--- config.mk ---
export PLATFORM = asap7
export DESIGN_NAME = inverse_peres_pipe
export DESIGN_NICKNAME = d
export VERILOG_FILES = /design/src/rtl/reversible_pkg.sv /design/src/rtl/rl_pipe_reg.sv /design/src/rtl/inverse_peres_pipe.sv
export SDC_FILE = /design/constraint.sdc
export NUM_CORES = 1
export LEC_CHECK = 0
export BUFFER_PORTS_ARGS = -buffer_cell BUFx2_ASAP7_75t_R
export CORE_UTILIZATION = 25
export CORNER = TC
export CTS_BUF_LIST = BUFx4_ASAP7_75t_R BUFx8_ASAP7_75t_R
export DETAILED_ROUTE_END_ITERATION = 10
export PLACE_DENSITY_LB_ADDON = 0.2
export SETUP_SLACK_MARGIN = 2.0
export SYNTH_ARGS = -nofsm -noshare
export SYNTH_HDL_FRONTEND = slang
export SYNTH_SLANG_ARGS = --single-unit
--- constraint.sdc ---
# times in ps, capacitances in fF
create_clock -name clk -period 290 [get_ports clk]
set_input_delay 72.5 -clock clk [delete_from_list [all_inputs] [get_ports clk]]
set_output_delay 72.5 -clock clk [all_outputs]
set_load 5 [all_outputs]
--- src/rtl/reversible_pkg.sv ---
// reversible_pkg -- shared definitions for the reversible-logic datapath.
//
// Purpose:
//   Peres gate encode/decode reference functions and a triple container
//   type. Words are PKG_W bits wide; narrower datapaths zero-extend on the
//   way in and truncate on the way out. The inverse is provided both whole
//   (peres_inv) and as its two halves (peres_inv_b, peres_inv_c) so a
//   pipelined decoder can place the halves in separate stages.
// Ports: none (package).
package reversible_pkg;

  localparam int PKG_W = 64;

  typedef logic [PKG_W-1:0] word_t;

  // Generic (x, y, z) triple: (a, b, c) operands or (p, q, r) encoding.
  typedef struct packed {
    word_t x;
    word_t y;
    word_t z;
  } triple_t;

  // Forward Peres gate: p = a, q = a ^ b, r = (a & b) ^ c.
  function automatic triple_t peres_fwd(word_t a, word_t b, word_t c);
    triple_t t;
    t.x = a;
    t.y = a ^ b;
    t.z = (a & b) ^ c;
    return t;
  endfunction

  // First decode half: recovers b from p and q.
  function automatic word_t peres_inv_b(word_t p, word_t q);
    return p ^ q;
  endfunction

  // Second decode half: recovers c once a and b are known.
  function automatic word_t peres_inv_c(word_t r, word_t a, word_t b);
    return r ^ (a & b);
  endfunction

  // Inverse Peres gate: a = p, b = p ^ q, c = r ^ (a & b).
  function automatic triple_t peres_inv(word_t p, word_t q, word_t r);
    triple_t t;
    t.x = p;
    t.y = peres_inv_b(p, q);
    t.z = peres_inv_c(r, t.x, t.y);
    return t;
  endfunction

endpackage

--- src/rtl/rl_pipe_reg.sv ---
// rl_pipe_reg -- one valid/ready pipeline register slice.
//
// Purpose:
//   Holds one payload word. Loads whenever it is empty or its current word
//   is leaving this cycle, so bubbles collapse. No skid buffer: in_ready is
//   combinational from out_ready.
// Ports:
//   clk, rst            clock, synchronous active-high reset
//   in_valid/in_ready   upstream handshake
//   in_data   [W]       upstream payload
//   out_valid/out_ready downstream handshake
//   out_data  [W]       registered payload
module rl_pipe_reg #(
  parameter int W = 8
) (
  input  logic         clk,
  input  logic         rst,
  input  logic         in_valid,
  output logic         in_ready,
  input  logic [W-1:0] in_data,
  output logic         out_valid,
  input  logic         out_ready,
  output logic [W-1:0] out_data
);

  assign in_ready = !out_valid || out_ready;

  // NOTE: state is updated with non-blocking assignments so every register
  // samples pre-edge values, independent of block evaluation order.
  always_ff @(posedge clk) begin
    if (rst) begin
      // NOTE: the data register is cleared too (not just valid) so the
      // outputs read zero out of reset instead of stale contents.
      out_valid <= 1'b0;
      out_data  <= '0;
    end else if (in_ready) begin
      out_valid <= in_valid;
      out_data  <= in_data;
    end
  end

endmodule

--- src/rtl/inverse_peres_pipe.sv ---
// inverse_peres_pipe -- two-stage, backpressure-aware inverse Peres decoder.
//
// Purpose:
//   Turns encoded (P, Q, R) triples back into (A, B, C), lane by lane:
//   A = P, B = P ^ Q, C = R ^ (A & B). Stage 1 registers A, B and R;
//   stage 2 computes C from the stage-1 registers and holds the result.
// Ports:
//   clk, rst                 clock, synchronous active-high reset
//   in_valid/in_ready        input handshake (in_ready low during reset)
//   in_p, in_q, in_r [WIDTH] encoded triple
//   out_valid/out_ready      output handshake
//   out_a, out_b, out_c      recovered operands
//   word_cnt [CNT_W]         output transfers since reset, wrapping
module inverse_peres_pipe
  import reversible_pkg::*;
#(
  parameter int WIDTH = 8,
  parameter int CNT_W = 16
) (
  input  logic             clk,
  input  logic             rst,
  input  logic             in_valid,
  output logic             in_ready,
  input  logic [WIDTH-1:0] in_p,
  input  logic [WIDTH-1:0] in_q,
  input  logic [WIDTH-1:0] in_r,
  output logic             out_valid,
  input  logic             out_ready,
  output logic [WIDTH-1:0] out_a,
  output logic [WIDTH-1:0] out_b,
  output logic [WIDTH-1:0] out_c,
  output logic [CNT_W-1:0] word_cnt
);

  localparam int PW = 3 * WIDTH;

  logic [WIDTH-1:0] b_next;
  logic [WIDTH-1:0] c_next;
  logic [WIDTH-1:0] a1, b1, r1;
  logic [PW-1:0]    s1_data;
  logic [PW-1:0]    s2_data;
  logic             s1_ready;
  logic             v1;
  logic             s2_ready;

  // First decode half ahead of stage 1.
  assign b_next = WIDTH'(peres_inv_b(word_t'(in_p), word_t'(in_q)));

  rl_pipe_reg #(.W(PW)) u_s1 (
    .clk       (clk),
    .rst       (rst),
    .in_valid  (in_valid),
    .in_ready  (s1_ready),
    .in_data   ({in_p, b_next, in_r}),
    .out_valid (v1),
    .out_ready (s2_ready),
    .out_data  (s1_data)
  );

  assign a1 = s1_data[PW-1 -: WIDTH];
  assign b1 = s1_data[2*WIDTH-1 -: WIDTH];
  assign r1 = s1_data[WIDTH-1:0];

  // Second decode half between the stages, using the registered A and B.
  assign c_next = WIDTH'(peres_inv_c(word_t'(r1), word_t'(a1), word_t'(b1)));

  rl_pipe_reg #(.W(PW)) u_s2 (
    .clk       (clk),
    .rst       (rst),
    .in_valid  (v1),
    .in_ready  (s2_ready),
    .in_data   ({a1, b1, c_next}),
    .out_valid (out_valid),
    .out_ready (out_ready),
    .out_data  (s2_data)
  );

  assign out_a = s2_data[PW-1 -: WIDTH];
  assign out_b = s2_data[2*WIDTH-1 -: WIDTH];
  assign out_c = s2_data[WIDTH-1:0];

  // Masked during reset so nothing is handed over while state is clearing.
  assign in_ready = s1_ready && !rst;

  always_ff @(posedge clk) begin
    if (rst) begin
      word_cnt <= '0;
    end else if (out_valid && out_ready) begin
      word_cnt <= word_cnt + 1'b1;
    end
  end

endmodule

Word level (Yosys, flattened, before mapping):

Cells that the tools add are included.

* logic and storage cells: 16
* bits of input ports: 28
* output and inout port bits: 42
* register bits: 66

* bitwise operators: 3
* reductions and logical operators: 7
* $add $sub $neg: 1

Operators by type and width (number)
* $add 16x1->16 const B: 1
* $xor 8x8->8: 2
* $and 8x8->8: 1
* $logic_not 1->1: 3
* $logic_and 1x1->1: 2
* $logic_or 1x1->1: 2

Longest topological paths before layout:

Gate-level depths: netlist of run 1.

* depth after elaboration: 4
* gate-level depth with buffers: 6
* gate-level depth less buffers: 4

Hierarchy:

From an unflattened synthesis of run 1, not the netlist that was laid out.

* cells, all modules: 403
* area, all modules: 51.715 um^2

Modules (own cells, without submodules)
* rl_pipe_reg: times used 2, sequential area each 7.290 um^2, area each 17.846 um^2, cells each 139
* inverse_peres_pipe: times used 1, sequential area each 4.666 um^2, area each 16.023 um^2, cells each 125

Worst setup path after synthesis of run 1:

No wires, ideal clock.

* kind: input to output
* start point: input out_ready
* end point: output in_ready
* slack: 17.1 ps
* stages on the path: 5
* path buffers: 2
* data required time: 217.5 ps
* data arrival time: 200.4 ps
* cells stage by stage: OR2x2 > BUFx2 > NOR2x1 > BUFx2 > NOR2x1

* longest elaborated chain between the ends: 3

Ends and longest elaborated chain
* start, declared: line inverse_peres_pipe.sv:28 `input logic out_ready,`
* $logic_or 1x1->1 (2 in series): line rl_pipe_reg.sv:26 `assign in_ready = !out_valid || out_ready;`
* $logic_and 1x1->1: line inverse_peres_pipe.sv:83 `assign in_ready = s1_ready && !rst;`
* end, declared: line inverse_peres_pipe.sv:23 `output logic in_ready,`

No other way between the ends.

Worst setup path in the final report of run 1:

* start point: register u_s2.out_valid
* end point: output in_ready

* longest elaborated chain between the ends: 4

Ends and longest elaborated chain
* start, declared: line rl_pipe_reg.sv:21 `output logic out_valid,`
* start signal, assigned: line rl_pipe_reg.sv:37 `out_valid <= in_valid;`
* $logic_not 1->1: line rl_pipe_reg.sv:26
* $logic_or 1x1->1 (2 in series): line rl_pipe_reg.sv:26
* $logic_and 1x1->1: line inverse_peres_pipe.sv:83

No other way between the ends.

==> metrics.yaml, run 1 <==
first_iter_violations: 70
avgSynthCellArea_um2: 0.132
status: "complete, no violations"
clk_pin_slew_ps: 22
reg2reg_from: "word_cnt[2]"
clock_sinks: 66
fin_crit_sh_pct: 95.3
synth_area_um2: 42.8
viasPerCell: 6.05
syn_inst: 325
crit_fanout: 2
hold_path.startpoint: "rst"
routedWlPerCell_um: 1.81
finalWirelength_um: 901
final_nets: 425
coreArea_um2: 169
n_antenna_cell: 0
postPlaceCellArea_um2: 50.0
wl_m4_um: 54
dieArea_um2: 227
grt_max_degree: 50
fp.dieW_um: 15.1
synth_cell_types: 27
grt_pass1_wl_mm: 1.44
area_growth_pct: 21.4
syn_nets: 353
synth_seq_cells: 66
ys.flop_type: "DFFHQNx1"
hold_viol: 0
rows: 48
cts_hold_buf: 0
clockBufferDepth: 2
grt_use_total_pct: 5.12
worstPathRequired_ps: 218
yosys_warnings: 1
wl_m3_um: 391
cts_buffers: 9
period_minus_slack_ps: 276
insertion_delay_ps: 63
critPathLaunchType: "register"
ir_drop_mv: 1.95
ant_nets: 0
hold_path.class: "in -> reg"
grt_overflow: 0
ios: 70
placement.io_buffers: 69
place_hpwl_um: 648
setup_tns_ps: 0
drv_cap: 0
grtUsagem2_pct: 11.6
drt-m2-wl_um: 398
final_cell_area_um2: 51.9
start_util_pct: 25.4
skew_ps: 3.63
tightest_slew_ps: 104
drv_slew: 0
grt-busiest-layer: "M2"
cts-root-buf: "BUFx4"
grt_pass1_vias: 2928
powerDensity_mw_per_mm2: 10600
clock.fmax_ghz: 3.62
m3_usage_pct: 8.66
routed-via-count: 3012
die_y_um: 15.1
place_congestion: 0.531
critPathArrivalTime_ps: 204
timing.slew.headroom_pct: 67.5
htree_levels: 3
yosysSeqAreaShare_pct: 45.0
crit_path_end_kind: "output port"
drive_gt1_share_pct: 42.8
crit_path_start: "u_s2.out_valid"
async_flop_share_pct: 0
grt_setup_unrepaired: "yes"
crit_type: "reg -> out"
cts_tree: "built"
p_leak_nw: 46.3
post-route-drc-count: 0
drt_pass1_iterations: 4
m4_usage_pct: 2.05
setup_viol: 0
-- synth_stat cells (8+ instances only) --
library cell / instances / share of area (%)
OR3x1: 15 / 3.1
NAND2x1: 40 / 8.2
INVx1: 46 / 4.7
AO21x1: 14 / 2.9
AND2x2: 12 / 2.5
XOR2x2: 8 / 3.0
DFFHQNx1: 66 / 45
AND3x1: 14 / 2.9
BUFx2: 15 / 2.6
OAI21x1: 12 / 3.3
OA211x2: 40 / 11
-- logic make-up after synthesis --
logic type / count (synthesis) / synth area share, %
compound gates: 73 / 19.1
flops: 66 / 45.0
xor+xnor: 12 / 4.53
buf+inv: 64 / 7.81
simple gates: 110 / 23.6
-- where the power goes --
| group | switching, mW | internal (mW) | leakage [nW] |
|---|---|---|---|
| registers | 0.0120 | 0.283 | 14.8 |
| logic | 0.0384 | 0.0382 | 29.7 |
| clock network | 0.101 | 0.0792 | 1.79 |
-- metal layers --
| metal | part of all wire (%) | vias up |
|---|---|---|
| M1 | - | 1242 |
| M2 | 44 | 1584 |
| M3 | 43 | 129 |
| M4 | 6.0 | 57 |
| M5 | 6.2 | 0 |
| M6 | 0 | 0 |
| M7 | 0 | - |
-- worst max-delay path, cell delays in order, from the launching register on --
cell      delay, ps
DFFHQNx1         55
OR2x2            32
NOR2x2           13
NOR2x1           14
BUFx3            26
-- sequential cells by signal, indices dropped and copies added (netlist names) --
name and count:
word_cnt 16, u_s2.out_data 24, u_s2.out_valid 1, u_s1.out_valid 1
u_s1.out_data 24
-- path summary, 6_finish.rpt --
kind,end,slack (ps),cells after the start
setup / recovery,in_ready,14,4
hold / removal,u_s2.out_valid,25,2
setup reg to reg,word_cnt[11],41,4
hold reg to reg,u_s2.out_valid,57,1
-- final cells by class --
class                   instances  area [µm²]
fillers                       818         117
multi-input cells             195        20.2
flip-flops and latches         66        19.2
repair buffers                 78        6.01
well taps                      96        2.80
inverters                      47        2.07
clock buffers                  11        1.20
clock inverters                 5       0.350
-- cell usage in the layout (no fill, tap or decap), types with 10 or more instances in the layout --
cell type / count
NAND2x1: 40
AND2x2: 12
OA211x2: 40
INVx1: 46
OAI21x1: 12
DFFHQNx1: 66
OR3x1: 15
AO21x1: 14
AND3x1: 14
BUFx2: 68
BUFx4: 10
-- timing repair --
item                                    in CTS  in global routing
setup buffers                                1                  2
hold endpoints to repair                     0                  0
endpoints found under the setup margin       1                  1
pin swaps                                    0                  1
gates cloned                                 0                  0
resized for setup                            1                  1
-- through the flow --
stage | hold slack [ps] | setup WS, ps | util (%) | power [mW] | instances
floorplan | 54.1 | 17.1 | - | 0.361 | 325
global placement | 55.0 | 24.0 | 29.7 | 0.382 | 479
detailed placement | 55.1 | 25.2 | 29.7 | 0.382 | 479
CTS | 22.6 | 2.17 | 30.6 | 0.558 | 496
global route | 21.7 | -1.44 | 30.8 | 0.571 | 498
finish | 24.8 | 13.7 | 30.8 | 0.551 | 498
Power figures use the tool's default switching activity.
==> run 2: changes to the inputs <==
Settings changed: ABC_AREA set to 1.
==> metrics.yaml, run 2 <==
status: "complete, no violations"  # unchanged
skew_ps: 3.73  # was 3.63 ps
timing.slew.headroom_pct: 71.5  # was 67.5%
crit_type: "reg -> out"  # unchanged
tightest_slew_ps: 91.3  # was 104 ps
cts-root-buf: "BUFx4"  # unchanged
synth_area_um2: 46.0  # was 42.8 µm²
fin_crit_sh_pct: 95.9  # was 95.3%
reg2reg_to: "u_s1.out_data[11]"  # was word_cnt[11]
post-route-drc-count: 0  # unchanged
grt_max_degree: 59  # was 50
powerDensity_mw_per_mm2: 10500  # was 10600 mW/mm²
grt_setup_unrepaired: "no"  # was yes
synth_fa_ha_area_share_pct: 0  # unchanged
reg2reg_from: "u_s2.out_valid"  # was word_cnt[2]
setup_viol: 0  # unchanged
viasPerCell: 5.58  # was 6.05
place_inst: 516  # was 479
p_leak_nw: 48.0  # was 46.3 nW
syn_inst: 361  # was 325
p_sw_mw: 0.147  # was 0.151 mW
cts_buffers: 9  # unchanged
clockBufferDepth: 2  # unchanged
grt_overflow: 0  # unchanged
fp.dieW_um: 15.6  # was 15.1 µm
sequentialPowerShare_pct: 50.2  # was 53.4%
die_y_um: 15.6  # was 15.1 µm
hold_path.startpoint: "in_r[2]"  # was rst
yosys_warnings: 1  # unchanged
yosysMostFrequentCell: "OA21x2"  # was DFFHQNx1
drive_gt1_share_pct: 53.5  # was 42.8%
drv_slew: 0  # unchanged
swShare_pct: 25.5  # was 27.4%
place_congestion: 0.526  # was 0.531
clock.fmax_ghz: 3.60  # was 3.62 GHz
setup_tns_ps: 0  # unchanged
coreArea_um2: 179  # was 169 µm²
setup_slack_ps: 11.9  # was 13.7 ps
clock_sinks: 66  # unchanged
routedWlPerCell_um: 1.71  # was 1.81 µm
hold_path_end: "u_s1.out_data[2]"  # was u_s2.out_valid
reg2reg_setup_slack_ps: 43  # was 41 ps
async_flop_share_pct: 0  # unchanged
synth_cell_types: 22  # was 27
dieArea_um2: 242  # was 227 µm²
insertion_delay_ps: 62  # was 63 ps
synthSimpleGateAreaFrac_pct: 16.9  # was 23.6%
crit_fanout: 3  # was 2
first_iter_violations: 37  # was 70
cts_tree: "built"  # unchanged
synth_compound_area_share_pct: 25.8  # was 19.1%
n_antenna_cell: 0  # unchanged
final_core_util_pct: 30.9  # was 30.8%
p_clk_share_pct: 33.5  # was 32.6%
final_common_cell: "OA21x2"  # was BUFx2
reg2reg_depth: 6  # was 4
syn_nets: 389  # was 353
holdPathStages: 2  # unchanged
rows: 49  # was 48
ios: 70  # unchanged
dp_worst_setup_slack_ps: 19.7  # was 25.2 ps
hold_viol: 0  # unchanged
finalWirelength_um: 914  # was 901 µm
p_int_mw: 0.430  # was 0.400 mW
final_cell_area_um2: 55.2  # was 51.9 µm²
worst_hold_slack_ps: 30.7  # was 24.8 ps
yosysTopAreaCell: "DFFHQNx1"  # unchanged
postPlaceCellArea_um2: 53.2  # was 50.0 µm²
htree_levels: 3  # unchanged
area_growth_pct: 20.0  # was 21.4%
ys_top_cells_by_area: "DFFHQNx1 (42%), OA21x2 (23%), INVx1 (6.7%), XOR2x2 (5.6%), NOR2x1 (5.5%)"  # was DFFHQNx1 (45%), OA211x2 (11%), NAND2x1 (8.2%), INVx1 (4.7%), OAI21x1 (3.3%)
synth_xor_area_share_pct: 5.58  # was 4.53%
critPathLaunchType: "register"  # unchanged
yosysSeqAreaShare_pct: 41.8  # was 45.0%
drv_cap: 0  # unchanged
pwr-share-comb_pct: 16.3  # was 13.9%
period_minus_slack_ps: 278  # was 276 ps
place_hpwl_um: 663  # was 648 µm
worstPathRequired_ps: 218  # about the same
ys.flop_type: "DFFHQNx1"  # unchanged
cts_hold_buf: 0  # unchanged
critPathArrivalTime_ps: 206  # was 204 ps
synth_comb_area_leader: "compound AO/OA/AOI/OAI gates"  # was simple AND/OR/NAND/NOR gates
top_regs: "u_s1.out_data x24, u_s2.out_data x24, word_cnt x16"  # unchanged
total_power_mw: 0.578  # was 0.551 mW
routed-via-count: 2986  # was 3012
drt_pass1_iterations: 2  # was 4
yosysTopAreaCellShare_pct: 41.8  # was 45.0%
layout_common_cells: "OA21x2 (102), INVx1 (70), BUFx2 (68)"  # was BUFx2 (68), DFFHQNx1 (66), INVx1 (46)
grt_pass1_wl_mm: 1.48  # was 1.44 mm
hold_path.class: "in -> reg"  # unchanged
ant_nets: 0  # unchanged
avgSynthCellArea_um2: 0.127  # was 0.132 µm²
yosys-top-cells-count: "OA21x2 (102), INVx1 (71), DFFHQNx1 (66)"  # was DFFHQNx1 (66), INVx1 (46), NAND2x1 (40), OA211x2 (40)
synth_seq_cells: 66  # unchanged
start_util_pct: 25.8  # was 25.4%
grt_pass1_vias: 3004  # was 2928
grt_use_total_pct: 4.87  # was 5.12%
placement.io_buffers: 69  # unchanged
crit_path_end_kind: "output port"  # unchanged
final_nets: 460  # was 425
ir_drop_mv: 2.48  # was 1.95 mV
clk_pin_slew_ps: 22  # about the same
layout.cells.non_filler: 535  # was 498
run 2: cell count changes in the layout (fill, tap and decap cells not counted), sizes merged, moves of 5 or more:
cell,delta
NOR2,+29
OR3,-15
OAI21,-5
OA21,+98
OA211,-38
NAND2,-22
AO21,-12
AND3,-9
AND2,-7
NAND3,+6
OR2,-6
OR5,-5
INV,+26
XOR2,+8
run 2: cell families after synthesis:
logic type / count (synthesis)
AO/OA/AOI/OAI: 115
XOR/XNOR: 16
buffers and inverters: 91
flip-flops: 66
AND/OR/NAND/NOR: 73
run 2: worst max path at each step:
| stage | slack (ps) | to | start | cells past startpoint |
|---|---|---|---|---|
| floorplan | 22 | in_ready | u_s2.out_valid | 4 |
| global placement | 22 | u_s1.out_data[8] | out_ready | 6 |
| detailed placement | 20 | u_s1.out_data[10] | out_ready | 6 |
| CTS | 4 | in_ready | u_s2.out_valid | 4 |
| global route | 2 | in_ready | u_s2.out_valid | 4 |
| finish | 12 | in_ready | u_s2.out_valid | 4 |
run 2: per-layer routing:
layer | part of all wire [%] | GRT usage [%] | routed length [µm]
M7 | 0 | 0 | 0
M3 | 45 | 8.91 | 412
M5 | 5.0 | 2.05 | 46
M6 | 0 | 0 | 0
M4 | 7.4 | 2.55 | 68
M2 | 42 | 10.5 | 387
run 2: repair_timing:
item / CTS / global route
setup endpoints to repair: 1 / 1
setup buffers: 1 / 2
pin swaps: 1 / 2
gates resized for setup: 2 / 1
run 2: layout make-up:
cell class,count,area [µm²]
fill,874,123
multi-input combinational,204,22.2
sequential,66,19.3
timing repair buffer,75,5.77
inverter,76,3.43
tap,98,2.86
clock buffer,14,1.57
clock inverter,2,0.131
run 2: worst max-delay path: stages (launching register included):
cell	delay (ps)
DFFHQNx2	64
NOR2x2	19
NAND2x2	15
AND2x2	22
BUFx4f	21
run 2: power groups by stage:
| stage | clock, mW | combinational (mW) | sequential [mW] |
|---|---|---|---|
| floorplan | 0 | 0.0728 | 0.300 |
| global placement | 0 | 0.0943 | 0.301 |
| detailed placement | 0 | 0.0943 | 0.301 |
| CTS | 0.199 | 0.0954 | 0.290 |
| global route | 0.208 | 0.0995 | 0.290 |
| finish | 0.193 | 0.0943 | 0.290 |
==> run 3: changes to the inputs <==
Settings changed: CORE_ASPECT_RATIO set to 0.9, PLACE_DENSITY set to 0.54, PLACE_DENSITY_LB_ADDON 0.2 to not set.
==> metrics.yaml, run 3 (same netlist as run 2, synthesis figures left out) <==
insertion_delay_ps: 63  # was 62 ps
fin_crit_sh_pct: 95.0  # was 95.9%
grt_max_degree: 65  # was 59
p_leak_nw: 47.6  # was 48.0 nW
layout_common_cells: "OA21x2 (102), INVx1 (70), BUFx2 (68)"  # unchanged
placement.io_buffers: 69  # unchanged
drv_slew: 0  # unchanged
routedWlPerCell_um: 1.72  # was 1.71 µm
post-route-drc-count: 0  # unchanged
setup_tns_ps: 0  # unchanged
first_iter_violations: 42  # was 37
place_congestion: 0.523  # was 0.526
final_core_util_pct: 30.4  # was 30.9%
final_cell_area_um2: 55.0  # was 55.2 µm²
worstPathRequired_ps: 218  # about the same
clock_sinks: 66  # unchanged
place_hpwl_um: 688  # was 663 µm
drv_cap: 0  # unchanged
postPlaceCellArea_um2: 53.0  # was 53.2 µm²
cts-root-buf: "BUFx4"  # unchanged
grt_use_total_pct: 4.82  # was 4.87%
skew_ps: 3.90  # was 3.73 ps
dieArea_um2: 242  # about the same
coreArea_um2: 181  # was 179 µm²
finalWirelength_um: 913  # was 914 µm
grt_overflow: 0  # unchanged
critPathArrivalTime_ps: 203  # was 206 ps
top_regs: "u_s1.out_data x24, u_s2.out_data x24, word_cnt x16"  # unchanged
area_growth_pct: 19.5  # was 20.0%
ir_drop_mv: 2.73  # was 2.48 mV
grt_pass1_wl_mm: 1.44  # was 1.48 mm
grt_pass1_vias: 2933  # was 3004
drt-m2-wl_um: 410  # was 387 µm
ant_nets: 0  # unchanged
crit_path_end_kind: "output port"  # unchanged
hold_viol: 0  # unchanged
powerDensity_mw_per_mm2: 10400  # was 10500 mW/mm²
period_minus_slack_ps: 276  # was 278 ps
endpoint: "word_cnt[8]"  # was in_ready
n_antenna_cell: 0  # unchanged
crit_fanout: 4  # was 3
reg2reg_to: "u_s1.out_data[13]"  # was u_s1.out_data[11]
critical-path-top-delay-family: "buffers and inverters"  # was flip-flops
setup_viol: 0  # unchanged
crit_type: "reg -> out"  # unchanged
cp_slowest_cell: "DFFHQNx1"  # was DFFHQNx2
critPathBufInv: 2  # was 1
critPathLaunchType: "register"  # unchanged
clk_pin_slew_ps: 23  # was 22 ps
timing.slew.headroom_pct: 61.2  # was 71.5%
cp_num_cells: 2  # was 4
status: "complete, no violations"  # unchanged
cpPeakStageDelay_ps: 69  # was 64 ps
clockBufferDepth: 2  # unchanged
final_nets: 459  # was 460
htree_levels: 3  # unchanged
crit_chain: "INVx1, BUFx2"  # was NOR2x2, NAND2x2, AND2x2, BUFx4f
routed-via-count: 3074  # was 2986
drt_pass1_iterations: 4  # was 2
hold_path.class: "in -> reg"  # unchanged
total_power_mw: 0.573  # was 0.578 mW
cts_buffers: 9  # unchanged
fp.dieW_um: 16.3  # was 15.6 µm
viasPerCell: 5.80  # was 5.58
rows: 47  # was 49
ios: 70  # unchanged
clock.fmax_ghz: 3.63  # was 3.60 GHz
wl_m3_um: 380  # was 412 µm
tightest_slew_ps: 124  # was 91.3 ps
grt_setup_unrepaired: "no"  # unchanged
hold_path.startpoint: "in_r[7]"  # was in_r[2]
die_y_um: 14.9  # was 15.6 µm
reg2reg_setup_slack_ps: 45  # was 43 ps
crit_path_start: "word_cnt[8]"  # was u_s2.out_valid
wl_m4_um: 57  # was 68 µm
fillers: 864  # was 874
cts_tree: "built"  # unchanged
reg2reg_depth: 5  # was 6
start_util_pct: 25.4  # was 25.8%
reg2reg_from: "u_s2.out_valid"  # unchanged
drive_gt1_share_pct: 53.4  # was 53.5%
final_common_cell: "OA21x2"  # unchanged
-- run 3: cell types whose count changed in the layout (fill, tap and decap cells not counted), sizes merged --
cell,delta
INV,+2
BUF,-3
-- run 3: cell type report --
cell class | instances | area [µm²] | share of cell area [%]
multi-input cells | 204 | 22.3 | 40.5
flip-flops and latches | 66 | 19.3 | 35.0
clock inverters | 4 | 0.306 | 0.557
inverters | 76 | 3.43 | 6.23
clock buffers | 12 | 1.37 | 2.49
well taps | 94 | 2.74 | 4.99
repair buffers | 74 | 5.60 | 10.2
-- run 3: worst register-to-register path: stages (launching register included) --
cell and delay [ps]:
DFFHQNx2 67, NOR2x2 19, NAND2x2 11, BUFx3 37, INVx2 57, OA21x2 42
-- run 3: what timing repair did --
action / CTS / global route
pin swaps: 1 / 1
setup endpoints to repair: 1 / 1
setup buffers: 2 / 0
resized for setup: 1 / 4
hold buffers: 0 / 0
-- run 3: stage by stage --
| step | cells | hold slack (ps) | setup slack [ps] |
|---|---|---|---|
| 6_report | 530 | 30.5 | 14.4 |
| 4_1_cts | 530 | 28.0 | 3.82 |
| 5_1_grt | 530 | 25.0 | 6.11 |
| 3_3_place_gp | 512 | 66.7 | 7.23 |
| 3_5_place_dp | 512 | 66.9 | 5.58 |
| 2_1_floorplan | 361 | 62.7 | 21.7 |
-- run 3: how the worst min path moves through the flow --
stage,to,slack [ps],cells after the start
floorplan,word_cnt[9],63,1
global placement,word_cnt[9],67,1
detailed placement,word_cnt[9],67,1
CTS,u_s1.out_data[7],28,2
global route,u_s1.out_data[7],25,2
finish,u_s1.out_data[7],30,2
-- run 3: where the power goes --
group	internal (mW)	switching (mW)	leakage [nW]
clock	0.0903	0.0985	2.00
combinational	0.0480	0.0471	30.7
sequential	0.283	0.00621	14.9
total	0.422	0.152	47.6
-- run 3: metal layers --
layer	share of wire, %	vias to the layer above	GRT usage [%]
M1	-	1267	-
M2	45	1620	11.3
M3	42	126	8.01
M4	6.2	61	1.43
M5	7.0	0	3.22
M6	0	0	0
M7	0	-	0
